## src/rtl/cory_arb4_rate_pkg.sv

```systemverilog
// cory_arb4_rate_pkg
// Shared constants and helpers for the cory_arb4_rate token-bucket arbiter:
// default data/credit/cost/period widths, port-index encoding, arbitration
// state encoding, and the request cost function (len + 1 credits).
package cory_arb4_rate_pkg;

  localparam int unsigned DATA_W    = 8;
  localparam int unsigned CREDIT_W  = 8;
  localparam int unsigned LEN_W     = 4;
  localparam int unsigned PERIOD_W  = 8;
  localparam int unsigned NUM_PORTS = 4;

  typedef logic [1:0] port_idx_t;

  // ARB_OPEN: selection follows the round-robin search every cycle.
  // ARB_HOLD: an offered grant was not accepted; selection is frozen.
  typedef enum logic {
    ARB_OPEN,
    ARB_HOLD
  } arb_state_t;

  // A request of len (arlen style, beats-1) costs len+1 credits.
  function automatic int unsigned cost_of(input int unsigned len);
    return len + 1;
  endfunction

endpackage

```

## src/rtl/cory_arb4_rate_bucket.sv

```systemverilog
// cory_arb4_rate_bucket
// One token bucket. Holds the port's credit, reports eligibility and updates
// credit from the port's handshake (debit) and the shared refill pulse.
// Ports:
//   clk, reset_n     clock, asynchronous active-low reset
//   i_v, i_len       request valid and cost field (cost = len+1)
//   i_rate, i_cap    credits added per refill, bucket ceiling
//   i_refill         shared refill pulse from the period timer
//   i_take           this port's request is accepted this cycle
//   o_elig           valid and credit covers the cost
module cory_arb4_rate_bucket
  import cory_arb4_rate_pkg::*;
#(
  parameter int unsigned C = CREDIT_W,
  parameter int unsigned L = LEN_W
) (
  input  logic         clk,
  input  logic         reset_n,
  input  logic         i_v,
  input  logic [L-1:0] i_len,
  input  logic [C-1:0] i_rate,
  input  logic [C-1:0] i_cap,
  input  logic         i_refill,
  input  logic         i_take,
  output logic         o_elig
);

  logic [C-1:0] credit;
  logic [C-1:0] credit_nxt;
  logic [C:0]   cost;
  logic [C:0]   base;

  always_comb begin
    cost   = (C+1)'(cost_of(32'(i_len)));
    o_elig = i_v && ({1'b0, credit} >= cost);

    // Debit saturates at zero so a work-conserving grant without credit
    // never leaves debt behind; a strict grant always has credit >= cost.
    base = {1'b0, credit};
    if (i_take) begin
      base = (base >= cost) ? (base - cost) : '0;
    end
    if (i_refill) begin
      base = base + {1'b0, i_rate};
    end
    credit_nxt = (base > {1'b0, i_cap}) ? i_cap : base[C-1:0];
  end

  always_ff @(posedge clk or negedge reset_n) begin
    if (!reset_n) begin
      credit <= '0;
    end else begin
      credit <= credit_nxt;
    end
  end

endmodule

```

## src/rtl/cory_arb4_rate.sv

```systemverilog
// cory_arb4_rate
// Four-input token-bucket rate arbiter. Merges four valid/ready request
// streams onto one output; a port is admitted only while its bucket holds
// enough credit. Buckets refill by i_aK_rate every i_period+1 cycles, capped
// at i_aK_cap. Round-robin among eligible ports; an unaccepted grant is held.
// Ports:
//   clk, reset_n                   clock, asynchronous active-low reset
//   i_aK_v / i_aK_d / o_aK_r       per-port request handshake (K=0..3)
//   i_aK_len                       request cost minus 1
//   i_aK_rate, i_aK_cap            refill amount (0 = no refill), ceiling
//   i_period                       refill every i_period+1 cycles
//   o_z_v / o_z_d / i_z_r          merged output handshake
//   o_z_s                          granted port index
// Build option: CORY_ARB4_RATE_WORK_CONSERVE_EN -- when no port has credit,
// grant any valid port round-robin (debit saturates at 0). Default: strict.
module cory_arb4_rate
  import cory_arb4_rate_pkg::*;
#(
  parameter int unsigned N = DATA_W,
  parameter int unsigned C = CREDIT_W,
  parameter int unsigned L = LEN_W,
  parameter int unsigned P = PERIOD_W
) (
  input  logic         clk,
  input  logic         reset_n,
  input  logic         i_a0_v,
  input  logic [N-1:0] i_a0_d,
  output logic         o_a0_r,
  input  logic [L-1:0] i_a0_len,
  input  logic [C-1:0] i_a0_rate,
  input  logic [C-1:0] i_a0_cap,
  input  logic         i_a1_v,
  input  logic [N-1:0] i_a1_d,
  output logic         o_a1_r,
  input  logic [L-1:0] i_a1_len,
  input  logic [C-1:0] i_a1_rate,
  input  logic [C-1:0] i_a1_cap,
  input  logic         i_a2_v,
  input  logic [N-1:0] i_a2_d,
  output logic         o_a2_r,
  input  logic [L-1:0] i_a2_len,
  input  logic [C-1:0] i_a2_rate,
  input  logic [C-1:0] i_a2_cap,
  input  logic         i_a3_v,
  input  logic [N-1:0] i_a3_d,
  output logic         o_a3_r,
  input  logic [L-1:0] i_a3_len,
  input  logic [C-1:0] i_a3_rate,
  input  logic [C-1:0] i_a3_cap,
  input  logic [P-1:0] i_period,
  output logic         o_z_v,
  output logic [N-1:0] o_z_d,
  input  logic         i_z_r,
  output logic [1:0]   o_z_s
);

  logic [3:0]   v;
  logic [N-1:0] d [4];
  logic [3:0]   elig;
  logic [3:0]   cand;
  logic [3:0]   take;
  logic [P-1:0] timer;
  logic         refill;
  port_idx_t    rr;
  port_idx_t    pick;
  port_idx_t    sel;
  port_idx_t    hold_sel;
  port_idx_t    idx;
  logic         found;
  logic         hs;
  arb_state_t   state;
  arb_state_t   state_nxt;

  assign v    = {i_a3_v, i_a2_v, i_a1_v, i_a0_v};
  assign d[0] = i_a0_d;
  assign d[1] = i_a1_d;
  assign d[2] = i_a2_d;
  assign d[3] = i_a3_d;

  // Refill timer; >= so lowering i_period below the count fires next cycle.
  assign refill = (timer >= i_period);

  always_ff @(posedge clk or negedge reset_n) begin
    if (!reset_n) begin
      timer <= '0;
    end else if (refill) begin
      timer <= '0;
    end else begin
      timer <= timer + P'(1);
    end
  end

  cory_arb4_rate_bucket #(.C(C), .L(L)) u_bkt0 (
    .clk(clk), .reset_n(reset_n), .i_v(i_a0_v), .i_len(i_a0_len),
    .i_rate(i_a0_rate), .i_cap(i_a0_cap), .i_refill(refill),
    .i_take(take[0]), .o_elig(elig[0])
  );
  cory_arb4_rate_bucket #(.C(C), .L(L)) u_bkt1 (
    .clk(clk), .reset_n(reset_n), .i_v(i_a1_v), .i_len(i_a1_len),
    .i_rate(i_a1_rate), .i_cap(i_a1_cap), .i_refill(refill),
    .i_take(take[1]), .o_elig(elig[1])
  );
  cory_arb4_rate_bucket #(.C(C), .L(L)) u_bkt2 (
    .clk(clk), .reset_n(reset_n), .i_v(i_a2_v), .i_len(i_a2_len),
    .i_rate(i_a2_rate), .i_cap(i_a2_cap), .i_refill(refill),
    .i_take(take[2]), .o_elig(elig[2])
  );
  cory_arb4_rate_bucket #(.C(C), .L(L)) u_bkt3 (
    .clk(clk), .reset_n(reset_n), .i_v(i_a3_v), .i_len(i_a3_len),
    .i_rate(i_a3_rate), .i_cap(i_a3_cap), .i_refill(refill),
    .i_take(take[3]), .o_elig(elig[3])
  );

  // Candidate set and round-robin search starting at rr.
  always_comb begin
`ifdef CORY_ARB4_RATE_WORK_CONSERVE_EN
    cand = (|elig) ? elig : v;
`else
    cand = elig;
`endif
    pick  = rr;
    found = 1'b0;
    idx   = rr;
    for (int unsigned i = 0; i < NUM_PORTS; i++) begin
      idx = rr + port_idx_t'(i);
      if (!found && cand[idx]) begin
        pick  = idx;
        found = 1'b1;
      end
    end
  end

  // Selection, handshake and hold FSM next state.
  always_comb begin
    sel       = (state == ARB_HOLD) ? hold_sel : pick;
    o_z_v     = (state == ARB_HOLD) || (|cand);
    hs        = o_z_v && i_z_r;
    state_nxt = state;
    case (state)
      ARB_OPEN: if (o_z_v && !i_z_r) state_nxt = ARB_HOLD;
      ARB_HOLD: if (i_z_r)           state_nxt = ARB_OPEN;
      default:                       state_nxt = ARB_OPEN;
    endcase
    take = '0;
    if (hs) begin
      take[sel] = 1'b1;
    end
  end

  always_ff @(posedge clk or negedge reset_n) begin
    if (!reset_n) begin
      state    <= ARB_OPEN;
      hold_sel <= '0;
      rr       <= '0;
    end else begin
      state <= state_nxt;
      if (o_z_v && !i_z_r) begin
        hold_sel <= sel;
      end
      if (hs) begin
        rr <= sel + port_idx_t'(1);
      end
    end
  end

  assign o_z_s  = sel;
  assign o_z_d  = o_z_v ? d[sel] : '0;
  assign o_a0_r = take[0];
  assign o_a1_r = take[1];
  assign o_a2_r = take[2];
  assign o_a3_r = take[3];

endmodule
```

## config.mk

```make
export PLATFORM = asap7
export DESIGN_NAME = cory_arb4_rate
export DESIGN_NICKNAME = d
export VERILOG_FILES = /design/src/rtl/cory_arb4_rate_pkg.sv /design/src/rtl/cory_arb4_rate_bucket.sv /design/src/rtl/cory_arb4_rate.sv
export SDC_FILE = /design/constraint.sdc
export NUM_CORES = 1
export LEC_CHECK = 0
export BUFFER_PORTS_ARGS = -buffer_cell BUFx2_ASAP7_75t_R
export CELL_PAD_IN_SITES_DETAIL_PLACEMENT = 0
export CELL_PAD_IN_SITES_GLOBAL_PLACEMENT = 1
export CORE_MARGIN = 1
export CORE_UTILIZATION = 42
export CORNER = TC
export CTS_CLUSTER_DIAMETER = 40
export DETAILED_ROUTE_END_ITERATION = 10
export PLACE_DENSITY_LB_ADDON = 0.05
export SLEW_MARGIN = 0
export SYNTH_ARGS = -nofsm -noshare
export SYNTH_HDL_FRONTEND = slang
export SYNTH_SLANG_ARGS = --single-unit
```

## constraint.sdc

```tcl
# times in ps, capacitances in fF
create_clock -name clk -period 1050 [get_ports clk]
set_clock_uncertainty 5 [all_clocks]
set_input_delay 210 -clock clk [delete_from_list [all_inputs] [get_ports clk]]
set_output_delay 210 -clock clk [all_outputs]
set_load 10 [all_outputs]
```

==> metrics.md, run 1 <==
| Metric | Value |
|---|---|
| Critical path class | `input port to register` |
| Row count | `66` |
| Slowest cell on crit path | `AND3x1` |
| Synth Area per Inst | `0.1160 sq um` |
| Unique masters post-synth | `54` |
| 1st-iter DRT viols | `206` |
| Reg-to-reg critical path startpoint | `u_bkt2.credit[0]` |
| Compound-Gate Fraction of Synth Area | `0.3602` |
| Dpl hpwl | `2683 um` |
| Clk slew on worst S/H paths | `around 30 ps` |
| Routed WL per cell | `between 2 and 2.5 um` |
| Seq cells post-synth | `45` |
| Nature of the critical path endpoint | `register` |
| Crit Reg-Reg Endpoint | `u_bkt0.credit[0]` |
| Clock buffer count from CTS | `5` |
| Die height | `19.93 um` |
| Initial Utilization | `0.4241` |
| Syn Std Cell Area | `135.1 sq um` |
| Startpoint Class | `input port` |
| Peak supply drop | `1.270 mV` |
| Post-synthesis async set-or-reset flop share | `1.000` |
| GRT Overall Usage | `0.1000` |
| Maxcap violations | `0` |
| Final wirelength | `3337 um` |
| Post-cts repair resize count | `0` |
| Ranking of synthesized cells by area | `DFFASRHQNx1 13%, AND2x2 6.2%, AO21x1 6.0%` |
| Hold EP | `hold_sel[1]` |
| Die area | `397.3 sq um` |
| Hold Path Depth | `2` |
| H-tree depth | `2` |
| Max-slew violations | `0` |
| PortBufs | `141` |
| Reg2reg setup slack | `154 ps` |
| Slew @ Worst Pin | `177.6 ps` |
| Outcome | `complete, no violations` |
| Hold path start | `hold_sel[1]` |
| Fmax | `1003 MHz` |
| Fin. Hold Viols | `0` |
| Pwr per Cell Area | `~6700 mW/mm^2` |
| Number of global-route vias before repair | `10360` |
| CTS Hold Bufs | `0` |
| Die width | `19.93 um` |
| CP startpoint | `i_a0_len[0]` |
| Detailed Routing Iterations Pass 1 | `5` |
| Global-route wire length before repair | `5130 um` |
| Gp weighted congestion | `0.5765` |
| Post-synthesis adder-cell area fraction | `0.03692` |
| Post-route ant nets | `0` |
| Fin area | `152.1 sq um` |
| Arr. time, crit path | `1040 ps` |
| Cells after Synth | `1164` |
| CP max stage delay | `~53 ps` |
| Pin count of the biggest net entering global routing | `46` |
| Area Overhead vs Synth | `12.58%` |
| Worst-Skew Late Latency | `66 ps` |
| Dominant cell type by area after synthesis | `DFFASRHQNx1` |
| Placed cell area | `151.0 sq um` |
| Largest family of logic cells by synthesized area | `compound AO/OA/AOI/OAI gates` |
| # setup viols final | `0` |
| Ant diodes | `0` |
| Share of cells above drive strength 1 | `0.4120` |
| P_leak | `0.1122 uW` |
| Yosys top cell area share | `0.1263` |
| Nets@finish | `about 1500` |
| DRC | `0` |
| Min cycle time layout | `997.0 ps` |
| CP Max Fanout | `8` |
| CTS Root Cell | `BUFx4` |
| TritonCTS Sinks | `45` |
| Hold Worst Slack | `70.75 ps` |
| CTS tree | `done` |
| Total grt overflow | `0` |
| Tcrit/Tclk final | `0.9495` |
| Core box area | `318.5 sq um` |
| Critical path required time | `around 1100 ps` |
| Vias/cell | `7.960` |
| IO Count | `roughly 140` |
| Worst min-delay path category | `register to register` |
| Clock buffer depth | `2` |
| Slew Limit Headroom | `0.4450` |
| XOR/XNOR share of the synthesized area | `0.07297` |
| Post-CTS Setup Bufs | `0` |
| Main synth FF type | `DFFASRHQNx1` |
| Reg2reg path depth | `23` |
| Via count | `11812` |
| RSZ-0062 raised after global routing | `no` |
| Simple-Gate Fraction of Synth Area | `0.3319` |
| Sequential fraction of the synthesis area | `0.1263` |
| Number of synthesis warnings | `1` |
==> stage by stage <==
step	util	TNS (ps)	total power [uW]	cells	worst slack (ps)
6_report	0.4774	0	1020	1484	53.02
4_1_cts	0.4774	0	1021	1484	57.04
3_3_place_gp	0.4741	-19.07	987.0	1476	-5.027
5_1_grt	0.4774	0	1063	1484	35.31
2_1_floorplan	-	0	872.5	1208	9.880
3_5_place_dp	0.4741	-65.53	984.8	1476	-12.71
==> worst max path at each step <==
stage | to | slack [ps]
6_report | u_bkt0.credit[0] | 53
5_1_grt | o_z_d[1] | 35
4_1_cts | o_z_d[2] | 57
3_5_place_dp | u_bkt0.credit[5] | -13
3_3_place_gp | u_bkt0.credit[5] | -5
2_1_floorplan | u_bkt0.credit[0] | 10
==> placed cells by master, fill, tap and decap left out, types with 16 or more instances in the layout <==
master / count
AOI21x1: 41
MAJx2: 24
AND2x2: 96
BUFx3: 43
BUFx2: 141
OR2x2: 30
NOR2x1: 36
DFFASRHQNx1: 45
OR3x1: 68
INVx1: 117
AND4x1: 36
OR4x1: 31
NAND2x1: 61
OA211x2: 35
TIEHIx1: 45
AO221x1: 16
AO21x1: 92
AND3x1: 66
XNOR2x2: 42
OAI21x1: 31
OA21x2: 48
==> flip-flops by register name, indices dropped and copies added (netlist names) <==
signal and count:
hold_sel 2, rr 2, state 1, timer 8, u_bkt0.credit 8, u_bkt1.credit 8
u_bkt2.credit 8, u_bkt3.credit 8
==> where the power goes <==
group	internal [uW]	total [uW]	leakage (uW)	switching, uW
Combinational	406	870	0.104	464
Clock	10.6	32.9	0.000978	22.3
Sequential	84.0	117	0.00767	32.8
Total	500	1020	0.112	519
==> critical path, delay by kind of cell <==
| kind | cells | cell delay (ps) |
|---|---|---|
| AND/OR/NAND/NOR | 11 | 368 |
| AO/OA/AOI/OAI | 7 | 241 |
| buffers and inverters | 4 | 75 |
| adder cells (fa/ha/maj) | 3 | 102 |
| XOR/XNOR | 1 | 38 |
==> cells in the mapped netlist (3+ instances only) <==
cell type	count
OR2x2	30
BUFx3	7
AND2x2	96
AND4x1	36
OAI22x1	13
OR3x1	68
OA31x2	14
AND3x1	66
OAI21x1	31
AO21x1	92
OR5x1	15
OA21x2	48
BUFx2	37
FAx1	9
AOI22x1	6
AOI21x1	41
DFFASRHQNx1	45
AO31x2	13
XOR2x2	14
OR4x1	31
AO221x1	16
INVx1	117
OA211x2	35
AO32x1	12
AO22x1	7
XNOR2x2	42
BUFx6f	7
AOI211x1	9
NAND3x1	7
AND5x1	12
XNOR2x1	5
AOI221x1	7
OA22x2	7
AO21x2	4
AO211x2	14
MAJx2	24
AO33x2	3
NOR2x1	36
NOR3x1	8
NAND2x1	61
==> final cells by class <==
| class | instances | area (sq um) |
|---|---|---|
| tie | 45 | 1.968 |
| fill | 1844 | 166.5 |
| multi-input combinational | 948 | 108.3 |
| clock inverter | 3 | 0.5249 |
| timing repair buffer | 188 | 14.62 |
| sequential | 45 | 17.06 |
| tap | 132 | 3.849 |
| clock buffer | 5 | 0.5103 |
| inverter | 118 | 5.190 |
==> layer usage <==
layer / vias up / routed length [um] / GRT usage
M7: - / 0 / 0
M6: 0 / 0 / 0
M5: 0 / 83 / 0.01906
M4: 75 / 302 / 0.02346
M3: 623 / 1543 / 0.1937
M2: 6499 / 1407 / 0.2494
M1: 4615 / - / -
==> cells by family (layout without fill, tap and decap cells) <==
family | count (synthesis) | count (layout)
simple gates | 473 | 473
compound gates | 381 | 381
buf+inv | 170 | 314
xor+xnor | 61 | 61
flops | 45 | 45
fa+ha+maj | 33 | 33
other cells | 1 | 45
No activity file was read; power rests on OpenSTA's default activity.
==> inputs of run 2 (changes only) <==
CELL_PAD_IN_SITES_DETAIL_PLACEMENT = unset   (was 0)
CELL_PAD_IN_SITES_GLOBAL_PLACEMENT = unset   (was 1)
CORE_UTILIZATION = 53   (was 42)
==> metrics.md, run 2 (synthesis results as in run 1) <==
| Metric | Value |
|---|---|
| Final wirelength | `a little over 3000 um` |
| Worst min-delay path category | `register to register` |
| Total grt overflow | `0` |
| Pwr per Cell Area | `6650 mW/mm^2` |
| DRC | `0` |
| Die area | `322.7 sq um` |
| Most frequent cells in the layout | `141 x BUFx2, 117 x INVx1, 96 x AND2x2, 92 x AO21x1, 68 x OR3x1` |
| Share of cells above drive strength 1 | `0.4049` |
| Global-route wire length before repair | `slightly below 5000 um` |
| TritonCTS Sinks | `45` |
| Crit path cell chain | `BUFx2 -> INVx1 -> AND2x2 -> FAx1 -> FAx1 -> INVx1 -> AO221x2 -> NAND2x2 -> AO21x1 -> AO221x1 -> OA33x2 -> AND3x4 -> BUFx6f -> BUFx3 -> BUFx3 -> AND2x2 -> OR3x1 -> OA211x2 -> BUFx2` |
| Max-slew violations | `0` |
| Detailed Routing Iterations Pass 1 | `4` |
| PortBufs | `between 100 and 150` |
| Maxcap violations | `0` |
| Dpl hpwl | `between 2000 and 2500 um` |
| Clock buffer count from CTS | `5` |
| Die height | `17.96 um` |
| Critical path class | `input port to output port` |
| DR top layer | `M5` |
| Slew Limit Headroom | `0.2859` |
| Post-Place Cells | `1444` |
| Gp weighted congestion | `0.5768` |
| Nature of the critical path endpoint | `output port` |
| Comb pwr share | `0.852` |
| Sw Pwr | `511.1 uW` |
| P_leak | `~0.11 uW` |
| Slowest cell on crit path | `AO221x2` |
| Critical path required time | `835 ps` |
| H-tree depth | `2` |
| Worst-Skew Late Latency | `62 ps` |
| Min cycle time layout | `1013 ps` |
| Pin count of the biggest net entering global routing | `46` |
| Arr. time, crit path | `798 ps` |
| Outcome | `complete, no violations` |
| Number of global-route vias before repair | `10510` |
| Startpoint Class | `input port` |
| Place WS | `-8.344 ps` |
| Final WS setup | `36.60 ps` |
| M3 WL | `between 1000 and 1500 um` |
| Initial Utilization | `0.5414` |
| WL M4 | `between 200 and 300 um` |
| Finished Core Util | `0.6009` |
| Clock power frac | `0.031` |
| 1st-iter DRT viols | `361` |
| Pwr Total | `approximately 1000 uW` |
| Row count | `58` |
| Routed WL per cell | `2.127 um` |
| CTS tree | `done` |
| Vias/cell | `8.147` |
| RSZ-0062 raised after global routing | `no` |
| Sw Share | `0.5126` |
| Die width | `around 18 um` |
| Nets@finish | `1471` |
| Tcrit/Tclk final | `0.9651` |
| CP max stage delay | `45 ps` |
| Area Overhead vs Synth | `10.99%` |
| Commonest non-fill, non-tap cell in the layout | `BUFx2` |
| Slew @ Worst Pin | `228.5 ps` |
| Fmax | `986.8 MHz` |
| CTS Hold Bufs | `0` |
| Ant diodes | `0` |
| Clk slew on worst S/H paths | `31 ps` |
| Via count | `11829` |
| IO Count | `142` |
| CP Max Fanout | `18` |
| Fin. Hold Viols | `0` |
| Non-filler cells, final | `between 1000 and 1500` |
| Peak supply drop | `3.233 mV` |
| GRT Overall Usage | `0.1117` |
| Clock buffer depth | `2` |
| Seq pwr share | `0.117` |
| M2 wire length | `1236 um` |
| Post-route ant nets | `0` |
| Int Pwr | `just under 500 uW` |
| CTS Root Cell | `BUFx4` |
| # setup viols final | `0` |
| Post-cts repair resize count | `0` |
| WP buf/inv | `7` |
| Core box area | `249.5 sq um` |
| Top delay family on crit path | `buffers and inverters` |
| Post-CTS Setup Bufs | `0` |
[run 2: metrics by stage]
stage / hold slack (ps) / TNS [ps] / instance area, sq um
after floorplan: 67.82 / 0 / 137.0
after detailed placement: 73.42 / -40.11 / 149.1
final: 72.27 / 0 / 149.9
after global routing: 74.77 / 0 / 149.9
after CTS: 71.97 / 0 / 149.9
after global placement: 73.38 / -5.182 / 149.1
[run 2: power groups by stage]
stage          sequential, uW  clock [uW]  combinational, uW
2_1_floorplan             108           0                764
3_3_place_gp              118           0                842
3_5_place_dp              119           0                843
4_1_cts                   117        31.6                846
5_1_grt                   119        33.2                884
6_report                  117        30.9                849
[run 2: cell type report]
cell class,count,area [sq um]
Timing Repair Buffer,172,13.17
Sequential cell,45,17.06
Multi-Input combinational cell,948,108.3
Tap cell,116,3.383
Fill cell,1493,99.55
Tie cell,45,1.968
Inverter,118,5.190
Clock inverter,3,0.3062
Clock buffer,5,0.5103
[run 2: metal layers]
layer,vias to the layer above,GRT usage
M6,0,0
M2,6504,0.2785
M1,4583,-
M3,674,0.2202
M7,-,0
M4,68,0.02171
M5,0,0.02294
[run 2: worst paths after layout]
check                            startpoint                to  slack [ps]  depth (start not counted)
setup / recovery                i_a3_len[0]          o_z_d[6]          37                         19
hold / removal                        rr[0]             rr[0]          72                          1
setup reg to reg           u_bkt2.credit[0]  u_bkt2.credit[7]         153                         22
hold reg to reg                       rr[0]             rr[0]          72                          1
max in group asynchronous           reset_n  u_bkt0.credit[7]         811                          1
min in group asynchronous           reset_n          timer[0]         172                          1
==> inputs of run 3 (changes only) <==
CORE_UTILIZATION = 54   (was 53)
==> metrics.md, run 3 (synthesis results as in run 1) <==
| Metric | Value |
|---|---|
| Initial Utilization | `0.5470` |
| Fill cells | `~1500` |
| Pwr per Cell Area | `6660 mW/mm^2` |
| PortBufs | `141` |
| Die area | `between 300 and 400 sq um` |
| Detailed Routing Iterations Pass 1 | `4` |
| Min cycle time layout | `between 1000 and 1500 ps` |
| Via count | `11750` |
| Critical path required time | `835 ps` |
| Vias/cell | `8.076` |
| Peak supply drop | `2.908 mV` |
| RSZ-0062 raised after global routing | `no` |
| Gp weighted congestion | `0.5942` |
| 1st-iter DRT viols | `290` |
| Core box area | `246.9 sq um` |
| Die width | `around 18 um` |
| Finished Core Util | `0.6079` |
| Global-route wire length before repair | `about 5000 um` |
| P_leak | `about 0.11 uW` |
| # setup viols final | `0` |
| Die height | `17.82 um` |
| CTS tree | `done` |
| Arr. time, crit path | `796 ps` |
| DRC | `0` |
| Critical path class | `input port to output port` |
| Worst-Skew Late Latency | `63 ps` |
| Startpoint Class | `input port` |
| Max-slew violations | `0` |
| Maxcap violations | `0` |
| Area Overhead vs Synth | `11.14%` |
| Nature of the critical path endpoint | `output port` |
| Ant diodes | `0` |
| M2 wire length | `1213 um` |
| Row count | `58` |
| Post-CTS Setup Bufs | `0` |
| Nets@finish | `1474` |
| Slew Limit Headroom | `0.4450` |
| Outcome | `complete, no violations` |
| Worst min-delay path category | `register to register` |
| IO Count | `142` |
| Share of cells above drive strength 1 | `0.4063` |
| H-tree depth | `2` |
| CTS Root Cell | `BUFx4` |
| WL M4 | `283 um` |
| M3 WL | `1543 um` |
| GRT Overall Usage | `0.1155` |
| Commonest non-fill, non-tap cell in the layout | `BUFx2` |
| Post-route ant nets | `0` |
| Most frequent cells in the layout | `141 x BUFx2, 117 x INVx1, 96 x AND2x2, 92 x AO21x1, 68 x OR3x1` |
| Total grt overflow | `0` |
| Clock buffer count from CTS | `5` |
| Non-filler cells, final | `1455` |
| Dpl hpwl | `approximately 2500 um` |
| TritonCTS Sinks | `45` |
| Number of global-route vias before repair | `10707` |
| Fmax | `989.2 MHz` |
| Post-Place Cells | `between 1000 and 1500` |
| Post-cts repair resize count | `0` |
| Clk slew on worst S/H paths | `32 ps` |
| CTS Hold Bufs | `0` |
| Slew @ Worst Pin | `177.6 ps` |
| CP Max Fanout | `20` |
| Routed WL per cell | `2.148 um` |
| Tcrit/Tclk final | `0.9628` |
| Clock buffer depth | `2` |
| Pin count of the biggest net entering global routing | `46` |
| Final wirelength | `3126 um` |
| Fin. Hold Viols | `0` |
## run 3: cell types whose count changed in the layout (fill, tap and decap cells not counted), sizes merged
cell,previous run,this run
BUF,177,180
## run 3: worst max-delay path, stage by stage
cell,delay [ps]
BUFx2,21
INVx1,14
AND2x2,25
FAx1,27
FAx1,41
INVx1,21
AND2x2,27
NAND3x1,26
AND2x2,31
AND3x1,31
OA21x2,25
OA33x2,29
AND3x4,36
BUFx6f,30
INVx3,25
BUFx3,39
AND2x2,29
OR3x1,27
OA211x2,35
BUFx2,36
## run 3: cell type report
class,instances,area [sq um],area share
Timing Repair Buffer,175,13.37,0.08906
Inverter,118,5.190,0.03458
Tap cell,116,3.383,0.02253
Clock inverter,3,0.3062,0.002040
Sequential cell,45,17.06,0.1136
Multi-Input combinational cell,948,108.3,0.7216
Tie cell,45,1.968,0.01311
Clock buffer,5,0.5103,0.003399
## run 3: through the flow
stage	setup slack, ps	setup TNS (ps)	hold slack (ps)	total power, uW	cell area, sq um
4_1_cts	42.38	0	69.59	998.8	150.1
5_1_grt	14.46	0	72.46	1039	150.1
2_1_floorplan	9.880	0	67.82	872.5	137.0
3_5_place_dp	-11.45	-68.76	70.87	965.1	149.3
3_3_place_gp	-1.525	-4.577	71.43	962.6	149.3
6_report	39.07	0	69.44	999.8	150.1
## run 3: per-layer routing
metal,global-route usage,share of wire,up-vias
M4,0.01967,0.091,72
M5,0.02400,0.027,0
M3,0.2360,0.49,657
M7,0,0,-
M2,0.2805,0.39,6430
M6,0,0,0
M1,-,-,4591
## run 3: where the power goes
| part | leakage, uW | switching [uW] | total, uW | internal [uW] |
|---|---|---|---|---|
| combinational | 0.102 | 459 | 852 | 392 |
| clock | 0.000981 | 20.7 | 31.2 | 10.5 |
| sequential | 0.00767 | 32.9 | 117 | 84.0 |
## run 3: worst paths after layout
check	start	end	slack, ps	depth (start not counted)
min reg2reg	hold_sel[1]	hold_sel[1]	69	2
max reg2reg	u_bkt0.credit[0]	u_bkt2.credit[7]	149	24
max in group asynchronous	reset_n	u_bkt1.credit[4]	821	2
min	hold_sel[1]	hold_sel[1]	69	2
max	i_a0_len[0]	o_z_d[4]	39	20
min in group asynchronous	reset_n	u_bkt2.credit[4]	169	2
